The PDK used here is ASAP7 with modified .lib files: the timing, capacitance and power values were changed, while the .lef, .gds and wire RC files are unchanged. All results below are for the modified .lib, and differ from what the original PDK gives.

===== config.mk =====
export PLATFORM = asap7
export DESIGN_NAME = uart_tx_mmio
export DESIGN_NICKNAME = d
export VERILOG_FILES = /design/src/rtl/uart_tx_mmio_pkg.sv /design/src/rtl/uart_tx_mmio_sync_fifo.sv /design/src/rtl/uart_tx_mmio.sv
export SDC_FILE = /design/constraint.sdc
export NUM_CORES = 1
export LEC_CHECK = 0
export BUFFER_PORTS_ARGS = -buffer_cell BUFx2_ASAP7_75t_R
export CAP_MARGIN = 25
export CORE_MARGIN = 1.2
export CORE_UTILIZATION = 50
export CORNER = TC
export CTS_BUF_LIST = BUFx8_ASAP7_75t_R
export DETAILED_ROUTE_END_ITERATION = 7
export HOLD_SLACK_MARGIN = 6.0
export PLACE_DENSITY = 0.7
export SLEW_MARGIN = 20
export SYNTH_ARGS = -nofsm -noshare
export SYNTH_HDL_FRONTEND = slang
export SYNTH_SLANG_ARGS = --single-unit
export TC_NLDM_LIB_FILES = /design/modified/asap7sc7p5t_AO_RVT_TT_nldm_211120.lib /design/modified/asap7sc7p5t_INVBUF_RVT_TT_nldm_220122.lib /design/modified/asap7sc7p5t_OA_RVT_TT_nldm_211120.lib /design/modified/asap7sc7p5t_SIMPLE_RVT_TT_nldm_211120.lib /design/modified/asap7sc7p5t_SEQ_RVT_TT_nldm_220123.lib

===== constraint.sdc =====
# times in ps, capacitances in fF
create_clock -name clk -period 660 [get_ports clk]
set_input_delay 66 -clock clk [delete_from_list [all_inputs] [get_ports clk]]
set_output_delay 66 -clock clk [all_outputs]
set_load 2 [all_outputs]

===== src/rtl/uart_tx_mmio_pkg.sv =====
// Shared constants for the memory-mapped UART transmitter: register addresses,
// serializer state encodings and the store byte-lane helper.
package uart_tx_mmio_pkg;

    localparam logic        ENABLE  = 1'b1;
    localparam logic        DISABLE = 1'b0;

    localparam logic [31:0] UART_ADDR_DEFAULT   = 32'hF6FF_F070;
    localparam logic [31:0] UART_STATUS_OFFSET  = 32'd4;

    localparam logic [1:0]  ST_IDLE  = 2'd0;
    localparam logic [1:0]  ST_START = 2'd1;
    localparam logic [1:0]  ST_DATA  = 2'd2;
    localparam logic [1:0]  ST_STOP  = 2'd3;

    function automatic logic [7:0] lane_byte(input logic [31:0] data, input logic [1:0] lane);
        return data[8*lane +: 8];
    endfunction

endpackage


===== src/rtl/uart_tx_mmio_sync_fifo.sv =====
// Single-clock FIFO with occupancy count; read data is the head entry (show-ahead).
// Pointers wrap naturally because DEPTH is a power of two.
module sync_fifo #(
    parameter int unsigned WIDTH = 8,
    parameter int unsigned DEPTH = 16
) (
    input  logic                       clk,
    input  logic                       rst_n,
    input  logic                       push,
    input  logic [WIDTH-1:0]           push_data,
    input  logic                       pop,
    output logic [WIDTH-1:0]           pop_data,
    output logic                       full,
    output logic                       empty,
    output logic [$clog2(DEPTH):0]     count
);
    localparam int unsigned AW = $clog2(DEPTH);

    logic [WIDTH-1:0] mem [DEPTH];
    logic [AW-1:0]    wr_ptr;
    logic [AW-1:0]    rd_ptr;

    assign full     = (count == (AW+1)'(DEPTH));
    assign empty    = (count == '0);
    assign pop_data = mem[rd_ptr];

    always_ff @(posedge clk) begin
        if (push) begin
            mem[wr_ptr] <= push_data;
        end
    end

    always_ff @(posedge clk or negedge rst_n) begin
        if (!rst_n) begin
            wr_ptr <= '0;
            rd_ptr <= '0;
            count  <= '0;
        end else begin
            if (push) begin
                wr_ptr <= wr_ptr + 1'b1;
            end
            if (pop) begin
                rd_ptr <= rd_ptr + 1'b1;
            end
            case ({push, pop})
                2'b10:   count <= count + 1'b1;
                2'b01:   count <= count - 1'b1;
                default: count <= count;
            endcase
        end
    end

endmodule


===== src/rtl/uart_tx_mmio.sv =====
// Memory-mapped 8N1 UART transmitter fed by aligned CPU stores through a TX FIFO.
// Optional status read port is built when UART_STATUS_EN is defined.
module uart_tx_mmio
    import uart_tx_mmio_pkg::*;
#(
    parameter int unsigned CLK_FREQ   = 60000000,
    parameter int unsigned BAUD       = 115200,
    parameter int unsigned FIFO_DEPTH = 16,
    parameter logic [31:0] UART_ADDR  = UART_ADDR_DEFAULT
) (
    input  logic                           clk,
    input  logic                           rst_n,
    input  logic                           is_store,
    input  logic [31:0]                    addr,
    input  logic [3:0]                     we,
    input  logic [31:0]                    w_data,
`ifdef UART_STATUS_EN
    input  logic                           is_load,
    output logic [31:0]                    r_data,
`endif
    output logic                           stall,
    output logic                           uart_tx,
    output logic                           tx_busy,
    output logic [$clog2(FIFO_DEPTH):0]    fifo_count
);
    localparam int unsigned DIV   = CLK_FREQ / BAUD;
    localparam int unsigned CNT_W = $clog2(DIV);
    localparam logic [CNT_W-1:0] BAUD_LAST = CNT_W'(DIV - 1);

    logic       hit;
    logic       push;
    logic       pop;
    logic       full;
    logic       empty;
    logic [7:0] head;

    logic [1:0]       state;
    logic [CNT_W-1:0] baud_cnt;
    logic [2:0]       bit_idx;
    logic [7:0]       shift;

    assign hit   = (is_store == ENABLE) && (addr[31:2] == UART_ADDR[31:2]) && (we != 4'b0000);
    assign push  = hit && !full;
    assign stall = hit && full;
    assign pop   = (state == ST_IDLE) && !empty;

    sync_fifo #(
        .WIDTH (8),
        .DEPTH (FIFO_DEPTH)
    ) u_fifo (
        .clk       (clk),
        .rst_n     (rst_n),
        .push      (push),
        .push_data (lane_byte(w_data, addr[1:0])),
        .pop       (pop),
        .pop_data  (head),
        .full      (full),
        .empty     (empty),
        .count     (fifo_count)
    );

    always_ff @(posedge clk or negedge rst_n) begin
        if (!rst_n) begin
            state    <= ST_IDLE;
            baud_cnt <= '0;
            bit_idx  <= '0;
            shift    <= '0;
        end else begin
            case (state)
                ST_IDLE: begin
                    if (!empty) begin
                        shift    <= head;
                        baud_cnt <= '0;
                        bit_idx  <= '0;
                        state    <= ST_START;
                    end
                end
                ST_START: begin
                    if (baud_cnt == BAUD_LAST) begin
                        baud_cnt <= '0;
                        bit_idx  <= '0;
                        state    <= ST_DATA;
                    end else begin
                        baud_cnt <= baud_cnt + 1'b1;
                    end
                end
                ST_DATA: begin
                    if (baud_cnt == BAUD_LAST) begin
                        baud_cnt <= '0;
                        shift    <= {1'b0, shift[7:1]};
                        if (bit_idx == 3'd7) begin
                            bit_idx <= '0;
                            state   <= ST_STOP;
                        end else begin
                            bit_idx <= bit_idx + 1'b1;
                        end
                    end else begin
                        baud_cnt <= baud_cnt + 1'b1;
                    end
                end
                default: begin
                    if (baud_cnt == BAUD_LAST) begin
                        baud_cnt <= '0;
                        state    <= ST_IDLE;
                    end else begin
                        baud_cnt <= baud_cnt + 1'b1;
                    end
                end
            endcase
        end
    end

    // Line level decoded from state so an async reset forces idle-high at once.
    always_comb begin
        uart_tx = 1'b1;
        case (state)
            ST_START: uart_tx = 1'b0;
            ST_DATA:  uart_tx = shift[0];
            default:  uart_tx = 1'b1;
        endcase
    end

    assign tx_busy = (state != ST_IDLE) || !empty;

`ifdef UART_STATUS_EN
    localparam logic [31:0] UART_STATUS_ADDR = UART_ADDR + UART_STATUS_OFFSET;

    always_comb begin
        r_data = '0;
        if (is_load && (addr[31:2] == UART_STATUS_ADDR[31:2])) begin
            r_data = {30'b0, full, tx_busy};
        end
    end
`endif

endmodule


===== asap7_excerpts/config.mk =====
# Excerpt of asap7/config.mk
# A value set with ?= is a default, which the design's own settings replace.
export DONT_USE_CELLS          = *x1p*_ASAP7* *xp*_ASAP7*
export DONT_USE_CELLS          += SDF* ICG*
export MIN_ROUTING_LAYER       ?= M2
export MIN_CLK_ROUTING_LAYER   ?= M4
export MAX_ROUTING_LAYER       ?= M7

===== asap7_excerpts/tech.lef =====
# Excerpt of asap7/lef/asap7_tech_1x_201209.lef
LAYER M1
  TYPE ROUTING ;
  DIRECTION VERTICAL ;
  PITCH 0.036 ;
  WIDTH 0.018 ;
END M1
LAYER M2
  TYPE ROUTING ;
  DIRECTION HORIZONTAL ;
  WIDTH 0.018 ;
  PITCH 0.045 0.036 ;
END M2
LAYER M3
  TYPE ROUTING ;
  DIRECTION VERTICAL ;
  PITCH 0.036 ;
  WIDTH 0.018 ;
END M3
LAYER M4
  TYPE ROUTING ;
  DIRECTION HORIZONTAL ;
  PITCH 0.048 ;
  WIDTH 0.024 ;
END M4
LAYER M5
  TYPE ROUTING ;
  DIRECTION VERTICAL ;
  PITCH 0.048 ;
  WIDTH 0.024 ;
END M5
LAYER M6
  TYPE ROUTING ;
  DIRECTION HORIZONTAL ;
  PITCH 0.064 ;
  WIDTH 0.032 ;
END M6
LAYER M7
  TYPE ROUTING ;
  DIRECTION VERTICAL ;
  PITCH 0.064 ;
  WIDTH 0.032 ;
  TYPE ROUTING ;
  DIRECTION VERTICAL ;
END M7
# Excerpt of asap7/lef/asap7sc7p5t_28_R_1x_220121a.lef
SITE asap7sc7p5t
  CLASS CORE ;
  SIZE 0.054 BY 0.270 ;
END asap7sc7p5t

===== asap7_excerpts/setRC.tcl =====
# Excerpt of asap7/setRC.tcl
# Resistance in kohm and capacitance in fF, per um of wire. Final timing uses extracted values instead.
set_layer_rc -layer M2 -resistance 4.62311E-02 -capacitance 1.84542E-01
set_layer_rc -layer M3 -resistance 3.63251E-02 -capacitance 1.53955E-01
set_layer_rc -layer M4 -resistance 2.03083E-02 -capacitance 1.89434E-01
set_layer_rc -layer M5 -resistance 1.93005E-02 -capacitance 1.71593E-01
set_layer_rc -layer M6 -resistance 1.18619E-02 -capacitance 1.76146E-01
set_layer_rc -layer M7 -resistance 1.25311E-02 -capacitance 1.47030E-01
set_wire_rc -signal -resistance 3.23151E-02 -capacitance 1.73323E-01
set_wire_rc -clock -resistance 5.13971E-02 -capacitance 1.44549E-01

===== asap7_excerpts/modified/cells.lib =====
/* Modified .lib (not the original ASAP7 values) */
/* Excerpt of the modified library that the flow read. Cells: for some kinds of gate, the type with
   the most instances after synthesis (run 1). Some cells of the worst setup path after layout (run
   1) are included. Delay tables are given for some arcs of that path, cut to the rows and columns
   near its slews and loads. Of an arc's conditions, only those that set its delay on the path are
   kept. Further tables are examples, with their first few index points only. All files have the
   units and conditions of the first. Other cells, attributes and tables are omitted. */
/* /design/modified/asap7sc7p5t_AO_RVT_TT_nldm_211120.lib (modified) */
library (asap7sc7p5t_AO_RVT_TT_nldm_211120) {
  delay_model : table_lookup;
  capacitive_load_unit (1,ff);
  leakage_power_unit : "1pW";
  time_unit : "1ps";
  voltage_unit : "1V";
  nom_voltage : 0.7;
  lu_table_template (delay_template_7x7_x1) {
    variable_1 : input_net_transition;
    variable_2 : total_output_net_capacitance;
  }
  power_lut_template (power_template_7x7_x1) {
    variable_1 : input_transition_time;
    variable_2 : total_output_net_capacitance;
  }
  cell (AO32x1_ASAP7_75t_R) {
    area : 0.11664;
    pin (Y) {
      direction : output;
      function : "(A1 * A2 * A3) + (B1 * B2)";
      max_capacitance : 46.08;
      timing () {
        related_pin : "B2";
        timing_sense : positive_unate;
        timing_type : combinational;
        when : "(A1 * A2 * !A3 * B1)";
        cell_rise (delay_template_7x7_x1) {
          index_1 ("20, 40, 80");
          index_2 ("0.72, 1.44, 2.88");
          values ( \
            "22.4245, 25.8198, 31.5568", \
            "25.8297, 29.2784, 35.0674", \
            "30.9781, 34.5524, 40.4964" \
          );
        }
      }
    }
    pin (A1) {
      direction : input;
      capacitance : 0.376799;
      rise_capacitance : 0.373883;
      fall_capacitance : 0.376799;
    }
    pin (A2) {
      direction : input;
      capacitance : 0.312654;
      rise_capacitance : 0.312654;
      fall_capacitance : 0.309887;
    }
    pin (A3) {
      direction : input;
      capacitance : 0.348995;
      rise_capacitance : 0.348995;
      fall_capacitance : 0.345788;
    }
    pin (B1) {
      direction : input;
      capacitance : 0.332288;
      rise_capacitance : 0.332288;
      fall_capacitance : 0.332278;
    }
    pin (B2) {
      direction : input;
      capacitance : 0.30085;
      rise_capacitance : 0.30085;
      fall_capacitance : 0.296605;
    }
  }
  cell (AOI21x1_ASAP7_75t_R) {
    area : 0.11664;
    leakage_power () {
      value : 105.376;
    }
    pin (Y) {
      direction : output;
      function : "(!A1 * !B) + (!A2 * !B)";
      max_capacitance : 23.04;
      internal_power () {
        related_pin : "B";
        when : "(!A1 * !A2)";
        rise_power (power_template_7x7_x1) {
          index_1 ("5, 10, 20");
          index_2 ("0.36, 0.72");
          values ( \
            "0.415997, 0.422471", \
            "0.406576, 0.414626", \
            "0.406146, 0.406046" \
          );
        }
      }
    }
    pin (A1) {
      direction : input;
      capacitance : 0.83439;
      rise_capacitance : 0.824122;
      fall_capacitance : 0.83439;
    }
    pin (A2) {
      direction : input;
      capacitance : 0.722467;
      rise_capacitance : 0.722467;
      fall_capacitance : 0.721849;
    }
    pin (B) {
      direction : input;
      capacitance : 0.850778;
      rise_capacitance : 0.850778;
      fall_capacitance : 0.8493;
    }
  }
}
/* /design/modified/asap7sc7p5t_INVBUF_RVT_TT_nldm_220122.lib (modified) */
library (asap7sc7p5t_INVBUF_RVT_TT_nldm_211120) {
  lu_table_template (delay_template_7x7_x1) {
    variable_1 : input_net_transition;
    variable_2 : total_output_net_capacitance;
  }
  cell (BUFx2_ASAP7_75t_R) {
    area : 0.0729;
    leakage_power () {
      value : 132.333;
    }
    pin (Y) {
      direction : output;
      function : "A";
      max_capacitance : 92.16;
      timing () {
        related_pin : "A";
        timing_sense : positive_unate;
        timing_type : combinational;
        cell_rise (delay_template_7x7_x1) {
          index_1 ("5, 10, 20");
          index_2 ("1.44, 2.88, 5.76");
          values ( \
            "12.6829, 15.1661, 19.6407", \
            "14.0143, 16.4452, 21.0019", \
            "16.4337, 18.8811, 23.336" \
          );
        }
      }
    }
    pin (A) {
      direction : input;
      capacitance : 0.427423;
      rise_capacitance : 0.427423;
      fall_capacitance : 0.427384;
    }
  }
  cell (INVx1_ASAP7_75t_R) {
    area : 0.04374;
    leakage_power () {
      value : 55.2515;
    }
    pin (Y) {
      direction : output;
      function : "!A";
      max_capacitance : 46.08;
      timing () {
        related_pin : "A";
        timing_sense : negative_unate;
        timing_type : combinational;
        cell_fall (delay_template_7x7_x1) {
          index_1 ("40, 80");
          index_2 ("0.72, 1.44");
          values ( \
            "10.3498, 13.9016", \
            "13.5389, 18.5" \
          );
        }
      }
    }
    pin (A) {
      direction : input;
      capacitance : 0.669522;
      rise_capacitance : 0.669522;
      fall_capacitance : 0.669219;
    }
  }
}
/* /design/modified/asap7sc7p5t_OA_RVT_TT_nldm_211120.lib (modified) */
library (asap7sc7p5t_OA_RVT_TT_nldm_211120) {
  lu_table_template (delay_template_7x7_x1) {
    variable_1 : input_net_transition;
    variable_2 : total_output_net_capacitance;
  }
  cell (OA211x2_ASAP7_75t_R) {
    area : 0.11664;
    leakage_power () {
      value : 126.757;
    }
    pin (Y) {
      direction : output;
      function : "(A1 * B * C) + (A2 * B * C)";
      max_capacitance : 92.16;
      timing () {
        related_pin : "C";
        timing_sense : positive_unate;
        timing_type : combinational;
        when : "(A1 * !A2 * B)";
        cell_rise (delay_template_7x7_x1) {
          index_1 ("10, 20");
          index_2 ("1.44, 2.88, 5.76");
          values ( \
            "37.6367, 43.1609, 52.3621", \
            "40.1107, 45.6229, 54.8215" \
          );
        }
      }
    }
    pin (A1) {
      direction : input;
      capacitance : 0.566187;
      rise_capacitance : 0.560423;
      fall_capacitance : 0.566187;
    }
    pin (A2) {
      direction : input;
      capacitance : 0.599613;
      rise_capacitance : 0.599315;
      fall_capacitance : 0.599613;
    }
    pin (B) {
      direction : input;
      capacitance : 0.456822;
      rise_capacitance : 0.456822;
      fall_capacitance : 0.449557;
    }
    pin (C) {
      direction : input;
      capacitance : 0.469167;
      rise_capacitance : 0.469167;
      fall_capacitance : 0.459193;
    }
  }
}
/* /design/modified/asap7sc7p5t_SIMPLE_RVT_TT_nldm_211120.lib (modified) */
library (asap7sc7p5t_SIMPLE_RVT_TT_nldm_211120) {
  lu_table_template (delay_template_7x7_x1) {
    variable_1 : input_net_transition;
    variable_2 : total_output_net_capacitance;
  }
  power_lut_template (power_template_7x7_x1) {
    variable_1 : input_transition_time;
    variable_2 : total_output_net_capacitance;
  }
  cell (AND4x1_ASAP7_75t_R) {
    area : 0.10206;
    leakage_power () {
      value : 70.9384;
    }
    pin (Y) {
      direction : output;
      function : "(A * B * C * D)";
      max_capacitance : 46.08;
      internal_power () {
        related_pin : "D";
        rise_power (power_template_7x7_x1) {
          index_1 ("5, 10");
          index_2 ("0.72, 1.44");
          values ( \
            "0.115719, 0.119816", \
            "0.112063, 0.116046" \
          );
        }
      }
    }
    pin (A) {
      direction : input;
      capacitance : 0.660028;
      rise_capacitance : 0.658744;
      fall_capacitance : 0.660028;
    }
    pin (B) {
      direction : input;
      capacitance : 0.613298;
      rise_capacitance : 0.613298;
      fall_capacitance : 0.600698;
    }
    pin (C) {
      direction : input;
      capacitance : 0.609727;
      rise_capacitance : 0.609727;
      fall_capacitance : 0.59506;
    }
    pin (D) {
      direction : input;
      capacitance : 0.630235;
      rise_capacitance : 0.630235;
      fall_capacitance : 0.61583;
    }
  }
  cell (AND5x1_ASAP7_75t_R) {
    area : 0.11664;
    pin (Y) {
      direction : output;
      function : "(A * B * C * D * E)";
      max_capacitance : 368.64;
      timing () {
        related_pin : "E";
        timing_sense : positive_unate;
        timing_type : combinational;
        cell_rise (delay_template_7x7_x1) {
          index_1 ("10, 20");
          index_2 ("5.76, 11.52");
          values ( \
            "68.3948, 94.5272", \
            "70.1613, 96.2851" \
          );
        }
      }
    }
    pin (A) {
      direction : input;
      capacitance : 0.572154;
      rise_capacitance : 0.570033;
      fall_capacitance : 0.572154;
    }
    pin (B) {
      direction : input;
      capacitance : 0.519105;
      rise_capacitance : 0.519105;
      fall_capacitance : 0.507248;
    }
    pin (C) {
      direction : input;
      capacitance : 0.518075;
      rise_capacitance : 0.518075;
      fall_capacitance : 0.504923;
    }
    pin (D) {
      direction : input;
      capacitance : 0.519672;
      rise_capacitance : 0.519672;
      fall_capacitance : 0.505346;
    }
    pin (E) {
      direction : input;
      capacitance : 0.560577;
      rise_capacitance : 0.560577;
      fall_capacitance : 0.545138;
    }
  }
  cell (FAx1_ASAP7_75t_R) {
    area : 0.20412;
    leakage_power () {
      value : 167.629;
    }
    pin (CON) {
      direction : output;
      function : "(!A * !B) + (!A * !CI) + (!B * !CI)";
      max_capacitance : 46.08;
    }
    pin (SN) {
      direction : output;
      function : "(A * B * !CI) + (A * !B * CI) + (!A * B * CI) + (!A * !B * !CI)";
      max_capacitance : 46.08;
      timing () {
        related_pin : "CI";
        timing_sense : positive_unate;
        timing_type : combinational;
        when : "(!A * B)";
        cell_fall (delay_template_7x7_x1) {
          index_1 ("10, 20");
          index_2 ("1.44, 2.88");
          values ( \
            "64.7724, 98.7544", \
            "68.3724, 102.811" \
          );
        }
      }
    }
    pin (A) {
      direction : input;
      capacitance : 1.37022;
      rise_capacitance : 1.36747;
      fall_capacitance : 1.37022;
    }
    pin (B) {
      direction : input;
      capacitance : 1.49753;
      rise_capacitance : 1.49689;
      fall_capacitance : 1.49753;
    }
    pin (CI) {
      direction : input;
      capacitance : 1.12084;
      rise_capacitance : 1.11922;
      fall_capacitance : 1.12084;
    }
  }
  cell (NAND2x1_ASAP7_75t_R) {
    area : 0.08748;
    leakage_power () {
      value : 54.7413;
    }
    pin (Y) {
      direction : output;
      function : "(!A) + (!B)";
      max_capacitance : 46.08;
      timing () {
        related_pin : "A";
        timing_sense : negative_unate;
        timing_type : combinational;
        cell_rise (delay_template_7x7_x1) {
          index_1 ("40, 80, 160");
          index_2 ("0.72, 1.44");
          values ( \
            "24.5312, 29.1183", \
            "33.5699, 40.0746", \
            "46.4982, 55.3757" \
          );
        }
      }
    }
    pin (A) {
      direction : input;
      capacitance : 1.00008;
      rise_capacitance : 1.00008;
      fall_capacitance : 0.963511;
    }
    pin (B) {
      direction : input;
      capacitance : 1.00023;
      rise_capacitance : 0.998731;
      fall_capacitance : 1.00023;
    }
  }
  cell (NOR2x1_ASAP7_75t_R) {
    area : 0.08748;
    leakage_power () {
      value : 80.4215;
    }
    pin (Y) {
      direction : output;
      function : "(!A * !B)";
      max_capacitance : 46.08;
      timing () {
        related_pin : "B";
        timing_sense : negative_unate;
        timing_type : combinational;
        cell_fall (delay_template_7x7_x1) {
          index_1 ("20, 40, 80");
          index_2 ("1.44, 2.88, 5.76");
          values ( \
            "11.2739, 15.0989, 22.2672", \
            "14.8765, 19.9153, 27.6593", \
            "19.73, 26.6793, 37.014" \
          );
        }
      }
    }
    pin (A) {
      direction : input;
      capacitance : 0.961306;
      rise_capacitance : 0.925193;
      fall_capacitance : 0.961306;
    }
    pin (B) {
      direction : input;
      capacitance : 0.976493;
      rise_capacitance : 0.976493;
      fall_capacitance : 0.974122;
    }
  }
  cell (OR3x1_ASAP7_75t_R) {
    area : 0.08748;
    leakage_power () {
      value : 115.58;
    }
    pin (Y) {
      direction : output;
      function : "(A) + (B) + (C)";
      max_capacitance : 46.08;
      timing () {
        related_pin : "A";
        timing_sense : positive_unate;
        timing_type : combinational;
        cell_rise (delay_template_7x7_x1) {
          index_1 ("5, 10");
          index_2 ("0.72, 1.44, 2.88");
          values ( \
            "10.5107, 12.9284, 17.5228", \
            "11.8345, 14.2476, 18.8492" \
          );
        }
      }
    }
    pin (A) {
      direction : input;
      capacitance : 0.443632;
      rise_capacitance : 0.443632;
      fall_capacitance : 0.442059;
    }
    pin (B) {
      direction : input;
      capacitance : 0.414797;
      rise_capacitance : 0.406307;
      fall_capacitance : 0.414797;
    }
    pin (C) {
      direction : input;
      capacitance : 0.415011;
      rise_capacitance : 0.40573;
      fall_capacitance : 0.415011;
    }
  }
  cell (TIEHIx1_ASAP7_75t_R) {
    area : 0.04374;
    leakage_power () {
      value : 0.543636;
    }
    pin (H) {
      direction : output;
      function : "1";
    }
  }
  cell (XNOR2x2_ASAP7_75t_R) {
    area : 0.16038;
    leakage_power () {
      value : 144.288;
    }
    pin (Y) {
      direction : output;
      function : "(A * B) + (!A * !B)";
      max_capacitance : 92.16;
      timing () {
        related_pin : "A";
        timing_sense : positive_unate;
        timing_type : combinational;
        when : "B";
        cell_rise (delay_template_7x7_x1) {
          index_1 ("5, 10, 20");
          index_2 ("1.44, 2.88");
          values ( \
            "18.5456, 21.6754", \
            "19.5234, 22.6529", \
            "21.4274, 24.5464" \
          );
        }
      }
    }
    pin (A) {
      direction : input;
      capacitance : 0.787851;
      rise_capacitance : 0.784398;
      fall_capacitance : 0.787851;
    }
    pin (B) {
      direction : input;
      capacitance : 0.761682;
      rise_capacitance : 0.761682;
      fall_capacitance : 0.676974;
    }
  }
}
/* /design/modified/asap7sc7p5t_SEQ_RVT_TT_nldm_220123.lib (modified) */
library (asap7sc7p5t_SEQ_RVT_TT_nldm_220123) {
  lu_table_template (delay_template_7x7) {
    variable_1 : input_net_transition;
    variable_2 : total_output_net_capacitance;
  }
  power_lut_template (passive_power_template_7x1) {
    variable_1 : input_transition_time;
  }
  cell (DFFHQNx1_ASAP7_75t_R) {
    area : 0.2916;
    leakage_power () {
      value : 160.816;
    }
    pin (QN) {
      direction : output;
      function : "IQN";
      max_capacitance : 46.08;
      timing () {
        related_pin : "CLK";
        timing_sense : non_unate;
        timing_type : rising_edge;
        cell_rise (delay_template_7x7) {
          index_1 ("5, 10");
          index_2 ("0.72, 1.44");
          values ( \
            "52.043, 57.4519", \
            "53.9585, 59.3736" \
          );
        }
      }
    }
    pin (CLK) {
      direction : input;
      capacitance : 0.545946;
      rise_capacitance : 0.545637;
      fall_capacitance : 0.545946;
      internal_power () {
        when : "(!D * !QN)";
        fall_power (passive_power_template_7x1) {
          index_1 ("5, 10, 20");
          values ( \
            "0.791895, 0.787159, 0.779018" \
          );
        }
      }
    }
    pin (D) {
      direction : input;
      capacitance : 0.642645;
      rise_capacitance : 0.642645;
      fall_capacitance : 0.639062;
    }
    ff (IQN,IQNN) {
      clocked_on : "CLK";
      next_state : "!D";
    }
  }
}

# results with the modified .lib
# ---- The excerpt's cells in the synthesized netlist (run 1)
# lib_cell count area_um2
set synth_cell_usage {}
lappend synth_cell_usage {AND4x1 144 14.697}
lappend synth_cell_usage {AOI21x1 131 15.280}
lappend synth_cell_usage {DFFHQNx1 128 37.325}
lappend synth_cell_usage {BUFx2 115 8.384}
lappend synth_cell_usage {INVx1 82 3.587}
lappend synth_cell_usage {NAND2x1 46 4.024}
lappend synth_cell_usage {OA211x2 40 4.666}
lappend synth_cell_usage {OR3x1 31 2.712}
lappend synth_cell_usage {NOR2x1 21 1.837}
lappend synth_cell_usage {XNOR2x2 10 1.604}
lappend synth_cell_usage {AND5x1 6 0.700}
lappend synth_cell_usage {AO32x1 5 0.583}
lappend synth_cell_usage {FAx1 2 0.408}
lappend synth_cell_usage {TIEHIx1 1 0.044}
lappend synth_cell_usage {{types not in the excerpt (18)} 261 36.785}
lappend synth_cell_usage {total 1023 132.634}

# ---- Cell delays on the worst setup path of the routed design (run 1)
# Loads are pin plus wire capacitance. Wire resistance can move a delay away from a plain table lookup.
dict set report layout_launch {
  path_kind {input port to flip-flop}
  input_arrival_ps 66.0
}
# lib_cell arc edges input_wire_delay_ps input_slew_ps load_cap_fF cell_delay_ps out_arrival_ps
set layout_arcs {}
lappend layout_arcs {BUFx2 {A to Y} {rise to rise} 0.1 0.2 1.58 11.6 77.6}
lappend layout_arcs {AND4x1 {C to Y} {rise to rise} 0.2 8.4 0.68 32.8 110.7}
lappend layout_arcs {AND5x1 {E to Y} {rise to rise} 0.1 15.6 0.81 46.9 157.7}
lappend layout_arcs {AND5x1 {E to Y} {rise to rise} 0.1 19.0 2.13 53.5 211.2}
lappend layout_arcs {AND4x2 {C to Y} {rise to rise} 0.1 31.3 2.12 47.1 258.5}
lappend layout_arcs {NOR2x1 {B to Y} {rise to fall} 0.2 22.4 2.76 15.3 273.9}
lappend layout_arcs {FAx1 {CI to CON} {fall to rise} 0.1 22.7 1.90 41.9 316.0}
lappend layout_arcs {INVx1 {A to Y} {rise to fall} 0.1 65.7 1.19 15.2 331.3}
lappend layout_arcs {FAx1 {CI to SN} {fall to fall} 0.1 17.3 2.17 84.5 415.8}
lappend layout_arcs {NAND2x1 {A to Y} {fall to rise} 0.2 85.2 0.38 31.3 447.2}
lappend layout_arcs {AO32x1 {B2 to Y} {rise to rise} 0.0 30.3 0.72 24.2 471.5}
lappend layout_arcs {OA211x2 {C to Y} {rise to rise} 0.1 12.0 0.72 35.4 506.9}
dict set report layout_path_end {
  arrival_time_ps 507.0
  required_ps 683.5
  slack_ps 176.6
}

# results with the modified .lib
==> out/summary.txt, run 1 <==
die width - 18.7 um
vias per inst - 8.16
NumNets Final - 1108
Initial Utilization - 51.4%
mean post-synth cell area - 0.130 um^2
Clock transition at path regs - 17 ps
DRC violation total after the first TritonRoute iteration - 214
post_cts resized - 0
FP Rows - 59
Port Buffer Count - 78
cell breakdown of the critical path - BUFx2 > AND4x1 > AND5x1 > AND5x1 > AND4x2 > NOR2x1 > FAx1 > INVx1 > FAx1 > NAND2x1 > AO32x1 > OA211x2
clk root buf - BUFx8
synthesized area - 133 um^2
final WL - 2790 um
GRT overflow - 0
number of max-cap violations - 0
Final Skew - 6.05 ps
Setup crit start kind - primary input
Worst-Margin Slew - 253 ps
Slowest cell on crit path - FAx1
min-delay worst type - primary input to asynchronous set/reset pin
WP data required - 684 ps
final worst path period share - 73.2%
CTS Sinks - 164
sequential fraction of the synthesis area - 38.4%
die area - 349 um^2
DP HPWL - 1850 um
vias - 9511
largest family of logic cells by synthesized area - simple AND/OR/NAND/NOR gates
post-route ant nets - 0
GP Congestion - 0.578
Synth top area share - 28.1%
Distinct cells, synth - 32
Crit Path Class - primary input to flip-flop
Die Ht - 18.7 um
Area growth syn-to-layout - 5.13%
CTS buffer count - 17
Final Power - 0.000740 W
crit-path max FO - 3
DRC Markers - 0
Compound-Gate Fraction of Synth Area - 24.5%
largest net degree at the start of global routing - 132
cell taking the most area after synthesis - DFFHQNx1
pwr dens - 5310 nW/um^2
Final Cell Area - 139 um^2
commonest non-fill, non-tap cell in the layout - AND4x1
FILL cells - 1332
final setup fails - 0
first drt pass iteration count - 4
Syn Inst Count - 1023
vias in the first global route - 8445
post-synthesis adder-cell area fraction - 0.308%
Crit path largest cell delay - 84 ps
Yosys reg bits - 164
fin crit period - 483 ps
Tot GR Track Use - 9.70%
area share of and/or/nand/nor cells after synthesis - 24.8%
ys flop type - DFFHQNx1
global-route wire length before repair - 4380 um
Slew Limit Fails - 0
Arr. time, crit path - 507 ps
Synth warnings - 1
drt wl/cell - 2.39 um
final hold violations - 0
CTS Hold Bufs - 0
CTS Buffer Depth - 2
share of layout cells above drive strength 1 - 21.9%
Async S/R FF share, synth - 22.0%
fmax - 2.07 GHz
Max-slew headroom - 21.0%
setup bufs post-CTS - 0
maximum vdd drop - 0.00218 V
number of diodes - 0
placed inst area - 133 um^2
synth top area cells - DFFHQNx1 28%, AOI21x1 12%, AND4x1 11%, DFFASRHQNx1 10%, BUFx2 6.3%
CORE AREA - 258 um^2
endpoint type of the worst setup path - flip-flop
H-tree depth - 4
most frequent cells in the layout - 144 x AND4x1, 131 x AOI21x1, 128 x DFFHQNx1, 82 x INVx1, 82 x AO21x1
leakage - 106 nW
unrepaired setup endpoints after global routing - false
setup TNS - 0 ps
dpl ws - 123 ps
CTS tree - built
Worst-Skew Late Latency - 48 ps
I/O pin count - 79
xor and xnor area share after synthesis - 1.21%
outcome - finished, final reports clean
setup slack after layout - 177 ps
-- Yosys cell counts, types with 7 or more instances --
master         n
DFFHQNx1     128
OA21x2         9
NAND2x1       46
AND4x1       144
OR2x2          8
AO22x1        15
BUFx2        115
OR3x1         31
AO21x1        82
OR4x1         15
NOR2x1        21
AOI21x1      131
OA211x2       40
XNOR2x2       10
AND3x1        19
BUFx12f        8
OAI22x1        7
AND2x2        47
INVx1         82
DFFASRHQNx1   36
-- state kept, by name (all words and copies together), names as in the netlist --
register       cells
baud_cnt          10
u_fifo.count       5
bit_idx            3
state              2
u_fifo.rd_ptr      4
u_fifo.wr_ptr      4
shift              8
u_fifo.mem       128
-- power by group --
group	switching, W	total [W]	internal [W]
Sequential	0.00000000000240	0.000378	0.000378
Clock	0.000151	0.000330	0.000179
Combinational	0.0000168	0.0000317	0.0000149
-- cell type report --
type / instances / area (um^2) / share of cell area (%)
Sequential cell: 164 / 51.0 / 36.6
Clock inverter: 15 / 3.40 / 2.44
Multi-Input combinational cell: 652 / 67.4 / 48.3
Clock buffer: 17 / 2.97 / 2.13
Tap cell: 118 / 3.44 / 2.47
Timing Repair Buffer: 82 / 6.09 / 4.37
Tie cell: 36 / 1.57 / 1.13
Inverter: 82 / 3.59 / 2.57
-- cells by family after synthesis --
family | after synthesis
AOI/OAI and AO/OA | 296
xor gates and xnor gates | 10
adders and majority gates | 2
buffers and inverters | 206
DFF | 164
other | 1
and+or+nand+nor | 344
-- path summary, 6_finish.rpt --
path / startpoint / cells past startpoint / to / slack (ps)
worst max-delay path: is_store / 12 / u_fifo.count[2] / 177
worst min-delay path: rst_n / 1 / baud_cnt[7] / 30
worst max register to register: state[0] / 9 / u_fifo.count[2] / 189
worst min register to register: u_fifo.mem[13][0] / 1 / u_fifo.mem[13][0] / 53
max in group asynchronous: rst_n / 1 / shift[4] / 591
min in group clk: u_fifo.mem[13][0] / 1 / u_fifo.mem[13][0] / 53
-- worst max-delay path, delay by kind of cell --
kind                     cells  cell delay [ps]
AND/OR/NAND/NOR              6              227
buffers and inverters        2               27
adder cells (fa/ha/maj)      2              126
AO/OA/AOI/OAI                2               60
-- stage by stage --
| stage | utilization, % | hold slack [ps] | std cells |
|---|---|---|---|
| finish | 54.0 | 30.0 | 1166 |
| global route | 54.0 | 31.3 | 1166 |
| CTS | 54.0 | 32.5 | 1166 |
| detailed placement | 51.6 | 52.7 | 1134 |
| global placement | 51.6 | 52.3 | 1134 |
| floorplan | - | 42.5 | 1058 |
-- routing by layer --
layer | GRT usage [%] | vias up | wire (um)
M5 | 2.12 | 0 | 66
M4 | 2.60 | 70 | 281
M1 | - | 3634 | -
M3 | 19.4 | 559 | 1370
M2 | 23.2 | 5248 | 1070
M7 | 0 | - | 0
M6 | 0 | 0 | 0
Power figures use the tool's default switching activity.
==> run 2: changes to the inputs <==
- PLACE_DENSITY: 0.7 -> 0.73
- clock period: 660 -> 420 ps (I/O delays scaled with it)
# results with the modified .lib
==> run 2 against run 1 <==
Total power increased by 62%. Largest cell class unchanged. Utilization increased by 2.0 points. Cell area increased by 3.8%. Largest power group unchanged. Critical path depth unchanged. Cell count increased by 3.7%. Clock skew about the same. Global-route usage increased by 0.19 points.
==> out/summary.txt, run 2 (synthesized netlist as in run 1, its figures left out) <==
outcome - finished, final reports clean
Slew Limit Fails - 0 (unchanged)
CTS tree - built
maximum vdd drop - 0.00385 V (+77%)
setup slack after layout - 1.89 ps (-175 ps)
NumNets Final - 1151 (+3.9%)
min-delay worst type - primary input to asynchronous set/reset pin
Final Skew - 6.05 ps (+0.00341 ps)
biggest regs - u_fifo.mem (128), baud_cnt (10), shift (8)
fin crit period - 418 ps
CTS buffer count - 17 (unchanged)
final hold violations - 0 (unchanged)
H-tree depth - 4 (unchanged)
crit-path max FO - 3 (unchanged)
clk root buf - BUFx8
Tot GR Track Use - 9.89% (+0.19 points)
final setup fails - 0 (unchanged)
worst reg2reg setup slack - 9 ps (-180 ps)
Arr. time, crit path - 443 ps (-64 ps)
endpoint type of the worst setup path - flip-flop
CTS Sinks - 164 (unchanged)
FILL cells - 1314 (-1.4%)
CORE AREA - 258 um^2 (unchanged)
number of max-cap violations - 0 (unchanged)
Worst-Margin Slew - 246 ps (-7.13 ps)
first drt pass iteration count - 4 (unchanged)
post-route ant nets - 0 (unchanged)
largest net degree at the start of global routing - 79 (-40%)
drt wl/cell - 2.36 um (-1.2%)
Final Core Density - 56.1% (+2.0 points)
I/O pin count - 79 (unchanged)
dpl ws - -41.7 ps (-165 ps)
Slowest cell on crit path - FAx1
Crit path largest cell delay - 77 ps (-7 ps)
cell breakdown of the critical path - BUFx12f > AND4x1 > AND5x1 > AND5x1 > AND4x2 > NOR2x2 > FAx1 > INVx1 > FAx1 > NAND2x1 > AO32x1 > OA211x2
Clock transition at path regs - 17 ps (about the same)
GRT overflow - 0 (unchanged)
Port Buffer Count - 78 (unchanged)
Reg-to-Reg End - u_fifo.count[2]
DP HPWL - 1910 um (+3.5%)
unrepaired setup endpoints after global routing - true
Worst-Skew Late Latency - 49 ps (about the same)
worst r2r path cells - 10 (+1)
Max-slew headroom - 23.3% (+2.2 points)
placed cell count - 1167 (+2.9%)
Finished Layout Cells - 1209 (+3.7%)
number of diodes - 0 (unchanged)
vias in the first global route - 8673 (+2.7%)
leakage - 116 nW (+8.8%)
final worst path period share - 99.6%
setup TNS - 0 ps (unchanged)
CTS Buffer Depth - 2 (unchanged)
Area growth syn-to-layout - 9.09%
fmax - 2.39 GHz
register area - 51.0 um^2 (unchanged)
final WL - 2860 um (+2.4%)
pwr dens - 8280 nW/um^2 (+56%)
WP data required - 445 ps (-239 ps)
vias per inst - 7.99 (-2.0%)
Most flops, register - u_fifo.mem
most frequent cells in the layout - 144 x AND4x1, 131 x AOI21x1, 128 x DFFHQNx1, 82 x AO21x1, 81 x INVx1
GP Congestion - 0.571 (-1.3%)
Die Ht - 18.7 um (unchanged)
max reg flops - 128 (unchanged)
Setup crit start kind - primary input
FP Rows - 59 (unchanged)
area of the multi-input gates - 67.8 um^2 (+0.61%)
Initial Utilization - 51.4% (unchanged)
vias - 9663 (+1.6%)
worst hold slack - 15.9 ps (-14.1 ps)
global-route wire length before repair - 4470 um (+2.1%)
die area - 349 um^2 (unchanged)
DRC violation total after the first TritonRoute iteration - 271 (+27%)
commonest non-fill, non-tap cell in the layout - AND4x1
DRC Markers - 0 (unchanged)
share of layout cells above drive strength 1 - 25.4% (+3.4 points)
Crit Path Class - primary input to flip-flop
die width - 18.7 um (unchanged)
reg2reg start - u_fifo.count[0]
## run 2: per-layer routing
metal	track usage (%)	vias up	routed length, um	part of all wire (%)
M2	24.0	5314	1100	38
M1	-	3720	-	-
M7	0	-	0	0
M6	0	0	0	0
M5	2.36	0	69	2.4
M3	19.6	553	1420	50
M4	2.39	76	267	9.3
## run 2: area by class of cell
type | count | share of cell area [%]
clock buffer | 17 | 2.06
clock inverter | 15 | 2.86
inverter | 82 | 2.49
multi-input combinational | 652 | 46.9
sequential | 164 | 35.2
tap | 118 | 2.38
tie | 36 | 1.09
timing repair buffer | 125 | 7.03
## run 2: critical path: cells and delay by family
family | cells | cell delay, ps
AO/OA/AOI/OAI | 2 | 59
adder cells (fa/ha/maj) | 2 | 109
buffers and inverters | 2 | 25
AND/OR/NAND/NOR | 6 | 208
## run 2: worst max-delay path by stage
stage | depth (start not counted) | startpoint | slack, ps | to
floorplan | 12 | addr[13] | -58 | u_fifo.count[2]
global placement | 12 | addr[13] | -35 | u_fifo.count[2]
detailed placement | 12 | addr[13] | -42 | u_fifo.count[2]
CTS | 10 | u_fifo.count[0] | 2 | u_fifo.count[2]
global route | 12 | addr[4] | -11 | u_fifo.count[2]
finish | 12 | addr[4] | 2 | u_fifo.count[2]
## run 2: through the flow
stage	power, W	cell area, um^2
CTS	0.00120	143
detailed placement	0.000666	136
finish	0.00120	145
global placement	0.000665	136
floorplan	0.000646	134
global route	0.00121	145
## run 2: timing repair
| action | CTS | global route |
|---|---|---|
| hold buffers | 0 | 1 |
| gates resized for setup | 0 | 11 |
| setup endpoints to repair | 0 | 1 |
| endpoints found under the hold margin | 0 | 2 |
| setup buffers | 0 | 9 |
## run 2: report_power, final
part / switching [W] / internal [W]
logic: 0.0000269 / 0.0000272
registers: 0.00000000000313 / 0.000593
clock network: 0.000257 / 0.000294
total: 0.000284 / 0.000914
==> run 3: changes to the inputs <==
- CTS_CLUSTER_DIAMETER: default -> 40
- SLEW_MARGIN: 20 -> default
- SYNTH_HIERARCHICAL: default -> 1
- SYNTH_MINIMUM_KEEP_SIZE: default -> 0
# results with the modified .lib
==> run 3 against run 2 <==
Synthesized cell count rose by 2.8%. Die area decreased by 1.5%. Routed wire length fell by 18%. Register-to-register slack improved by 25 ps. First-iteration DRC count shrank 22%. Worst setup slack improved by 32 ps. Clock skew increased by 2.0 ps. Critical path type is now flip-flop to flip-flop. Largest power group unchanged. Highest routed layer unchanged.
==> out/summary.txt, run 3 <==
Most flops, register - u_fifo/mem
biggest regs - u_fifo/mem (128), baud_cnt (10), shift (8)
die width - 18.5 um (-0.76%)
DRT M2 WL - 980 um (-11%)
DRC violation total after the first TritonRoute iteration - 211 (-22%)
DP HPWL - 1650 um (-14%)
FILL cells - 1332 (+1.4%)
final setup fails - 0 (unchanged)
leakage - 108 nW (-6.6%)
routed length on M4 - 180 um (-33%)
Synth top area share - 28.6% (+0.50 points)
vias per inst - 7.08 (-11%)
Final Power - 0.00109 W (-8.9%)
Final Skew - 8.05 ps (+1.99 ps)
H-tree depth - 4 (unchanged)
Slew Limit Fails - 0 (unchanged)
number of diodes - 0 (unchanged)
Area growth syn-to-layout - 5.08%
Int Power - 0.000876 W (-4.2%)
min-delay worst type - primary input to asynchronous set/reset pin
vias - 8497 (-12%)
Final Core Density - 53.4% (-2.6 points)
cell taking the most area after synthesis - DFFHQNx1
FP Rows - 59 (unchanged)
I/O pin count - 79 (unchanged)
Post-synth top cells - 163 x NAND2x1, 134 x BUFx2, 128 x DFFHQNx1
Setup crit start kind - flip-flop
sw frac - 19.8% (-3.9 points)
drt wl/cell - 1.95 um (-17%)
Port Buffer Count - 78 (unchanged)
CTS Sinks - 164 (unchanged)
clk root buf - BUFx8
sequential fraction of the synthesis area - 39.1% (+0.68 points)
CORE AREA - 256 um^2 (-0.67%)
WP data required - 447 ps (+2 ps)
Reg power frac - 54.6% (+5.1 points)
GP Congestion - 0.547 (-4.2%)
Worst-Skew Late Latency - 48 ps (about the same)
fmax - 2.59 GHz (+8.4%)
outcome - finished, final reports clean
GRT overflow - 0 (unchanged)
synth top area cells - DFFHQNx1 29%, NAND2x1 11%, DFFASRHQNx1 10%, OA21x2 7.6%, BUFx2 7.5%
number of max-cap violations - 0 (unchanged)
die area - 344 um^2 (-1.5%)
Syn Inst Count - 1052 (+2.8%)
Finished Layout Cells - 1200 (-0.74%)
Clk pwr share - 40.9% (-5.1 points)
Max-slew headroom - 57.7% (+34 points)
commonest non-fill, non-tap cell in the layout - NAND2x1
unrepaired setup endpoints after global routing - false
max reg flops - 128 (unchanged)
most frequent cell after synthesis - NAND2x1
NumNets Final - 1142 (-0.78%)
largest net degree at the start of global routing - 46 (-42%)
CTS tree - built
Synth warnings - 33 (+32)
CTS Buffer Depth - 2 (unchanged)
final worst path period share - 91.8% (-7.7 points)
final hold violations - 0 (unchanged)
Clock transition at path regs - 14 ps (-3 ps)
combinational power share - 4.5% (about the same)
most frequent cells in the layout - 163 x NAND2x1, 128 x DFFHQNx1, 119 x INVx1, 97 x OA21x2, 82 x OA211x2
Arr. time, crit path - 413 ps (-30 ps)
maximum vdd drop - 0.00300 V (-22%)
ys flop type - DFFHQNx1
Initial Utilization - 50.8% (-0.55 points)
Yosys reg bits - 164 (unchanged)
global-route wire length before repair - 3750 um (-16%)
Async S/R FF share, synth - 22.0% (unchanged)
fin crit period - 386 ps (-32.5 ps)
M3 WL - 1130 um (-21%)
post-route ant nets - 0 (unchanged)
setup TNS - 0 ps (unchanged)
Crit Path Class - flip-flop to flip-flop
endpoint type of the worst setup path - flip-flop
Distinct cells, synth - 41 (+28%)
Worst-Margin Slew - 135 ps (-110 ps)
placed cell count - 1168 (+0.086%)
CTS buffer count - 17 (unchanged)
vias in the first global route - 7568 (-13%)
crit-path max FO - 5 (+2)
synthesized area - 130 um^2 (-1.7%)
share of layout cells above drive strength 1 - 34.2% (+8.8 points)
Psw - 0.000216 W (-24%)
final WL - 2350 um (-18%)
first drt pass iteration count - 3 (-1)
mean post-synth cell area - 0.124 um^2 (-4.4%)
Die Ht - 18.5 um (-0.76%)
DRC Markers - 0 (unchanged)
worst r2r path cells - 9 (-1)
Tot GR Track Use - 8.26% (-1.6 points)
pwr dens - 7970 nW/um^2 (-3.7%)
## run 3: cell count changes after synthesis, sizes merged, moves of 6 or more
cell,before,now
INV,82,118
AND4,145,10
AO22,15,0
OR2,8,2
NAND2,46,164
OA211,40,82
AO21,82,75
NOR2,21,52
OR3,31,17
AND2,47,19
BUF,124,146
OA33,0,8
AOI21,131,14
OA21,9,97
## run 3: metrics by stage
stage	worst slack (ps)	area (um^2)	hold slack (ps)
after floorplan	24.4	132	18.5
after CTS	36.5	137	9.03
final	34.4	137	14.0
after detailed placement	29.8	133	60.1
after global routing	16.4	137	16.5
after global placement	36.1	133	61.1
## run 3: cell families after synthesis
kind of cell,synth area share [%]
fa+ha+maj,0.157
xor+xnor,1.48
flops,39.1
buf+inv,12.8
simple gates,22.7
compound gates,23.7
other cells,0.0671
## run 3: power by group through the flow
stage	Combinational, W	Sequential, W	Clock (W)
2_1_floorplan	0.0000322	0.000613	0
3_3_place_gp	0.0000483	0.000613	0
3_5_place_dp	0.0000486	0.000613	0
4_1_cts	0.0000486	0.000597	0.000449
5_1_grt	0.0000513	0.000596	0.000461
6_report	0.0000486	0.000597	0.000447
## run 3: worst max-delay path: stages, from the launching register on
cell and delay, ps:
DFFASRHQNx1 79, AND3x1 40, AND3x1 34, INVx1 15, NAND2x2 18, INVx1 16
AND2x2 33, FAx1 70, NAND2x1 26, OA21x2 33
## run 3: path summary, 6_finish.rpt
| check | from | to | slack [ps] |
|---|---|---|---|
| max in group asynchronous | rst_n | baud_cnt[4] | 370 |
| hold reg to reg | shift[4] | shift[3] | 66 |
| hold / removal | rst_n | u_fifo/count[3] | 14 |
| setup reg to reg | u_fifo/count[2] | u_fifo/count[1] | 34 |
| min in group clk | shift[4] | shift[3] | 66 |
| setup / recovery | u_fifo/count[2] | u_fifo/count[1] | 34 |
## run 3: cell type report
class	count	area, um^2	share of cell area, %
multi-input cells	622	62.6	45.7
flip-flops and latches	164	51.0	37.2
repair buffers	111	8.85	6.46
inverters	118	5.18	3.78
well taps	118	3.44	2.51
clock buffers	17	2.97	2.17
tie cells	36	1.57	1.15
clock inverters	14	1.36	0.990
## run 3: routing by layer
metal | global-route usage [%] | up-vias | part of all wire, %
M5 | 2.03 | 0 | 2.3
M3 | 15.8 | 390 | 48
M2 | 20.5 | 4611 | 42
M1 | - | 3439 | -
M4 | 2.18 | 57 | 7.7
M6 | 0 | 0 | 0
M7 | 0 | - | 0
## run 3: timing repair
action / CTS / global route
gates resized for setup: 0 / 0
setup buffers: 0 / 0
hold buffers: 0 / 1
hold endpoints to repair: 0 / 5
setup endpoints to repair: 0 / 0
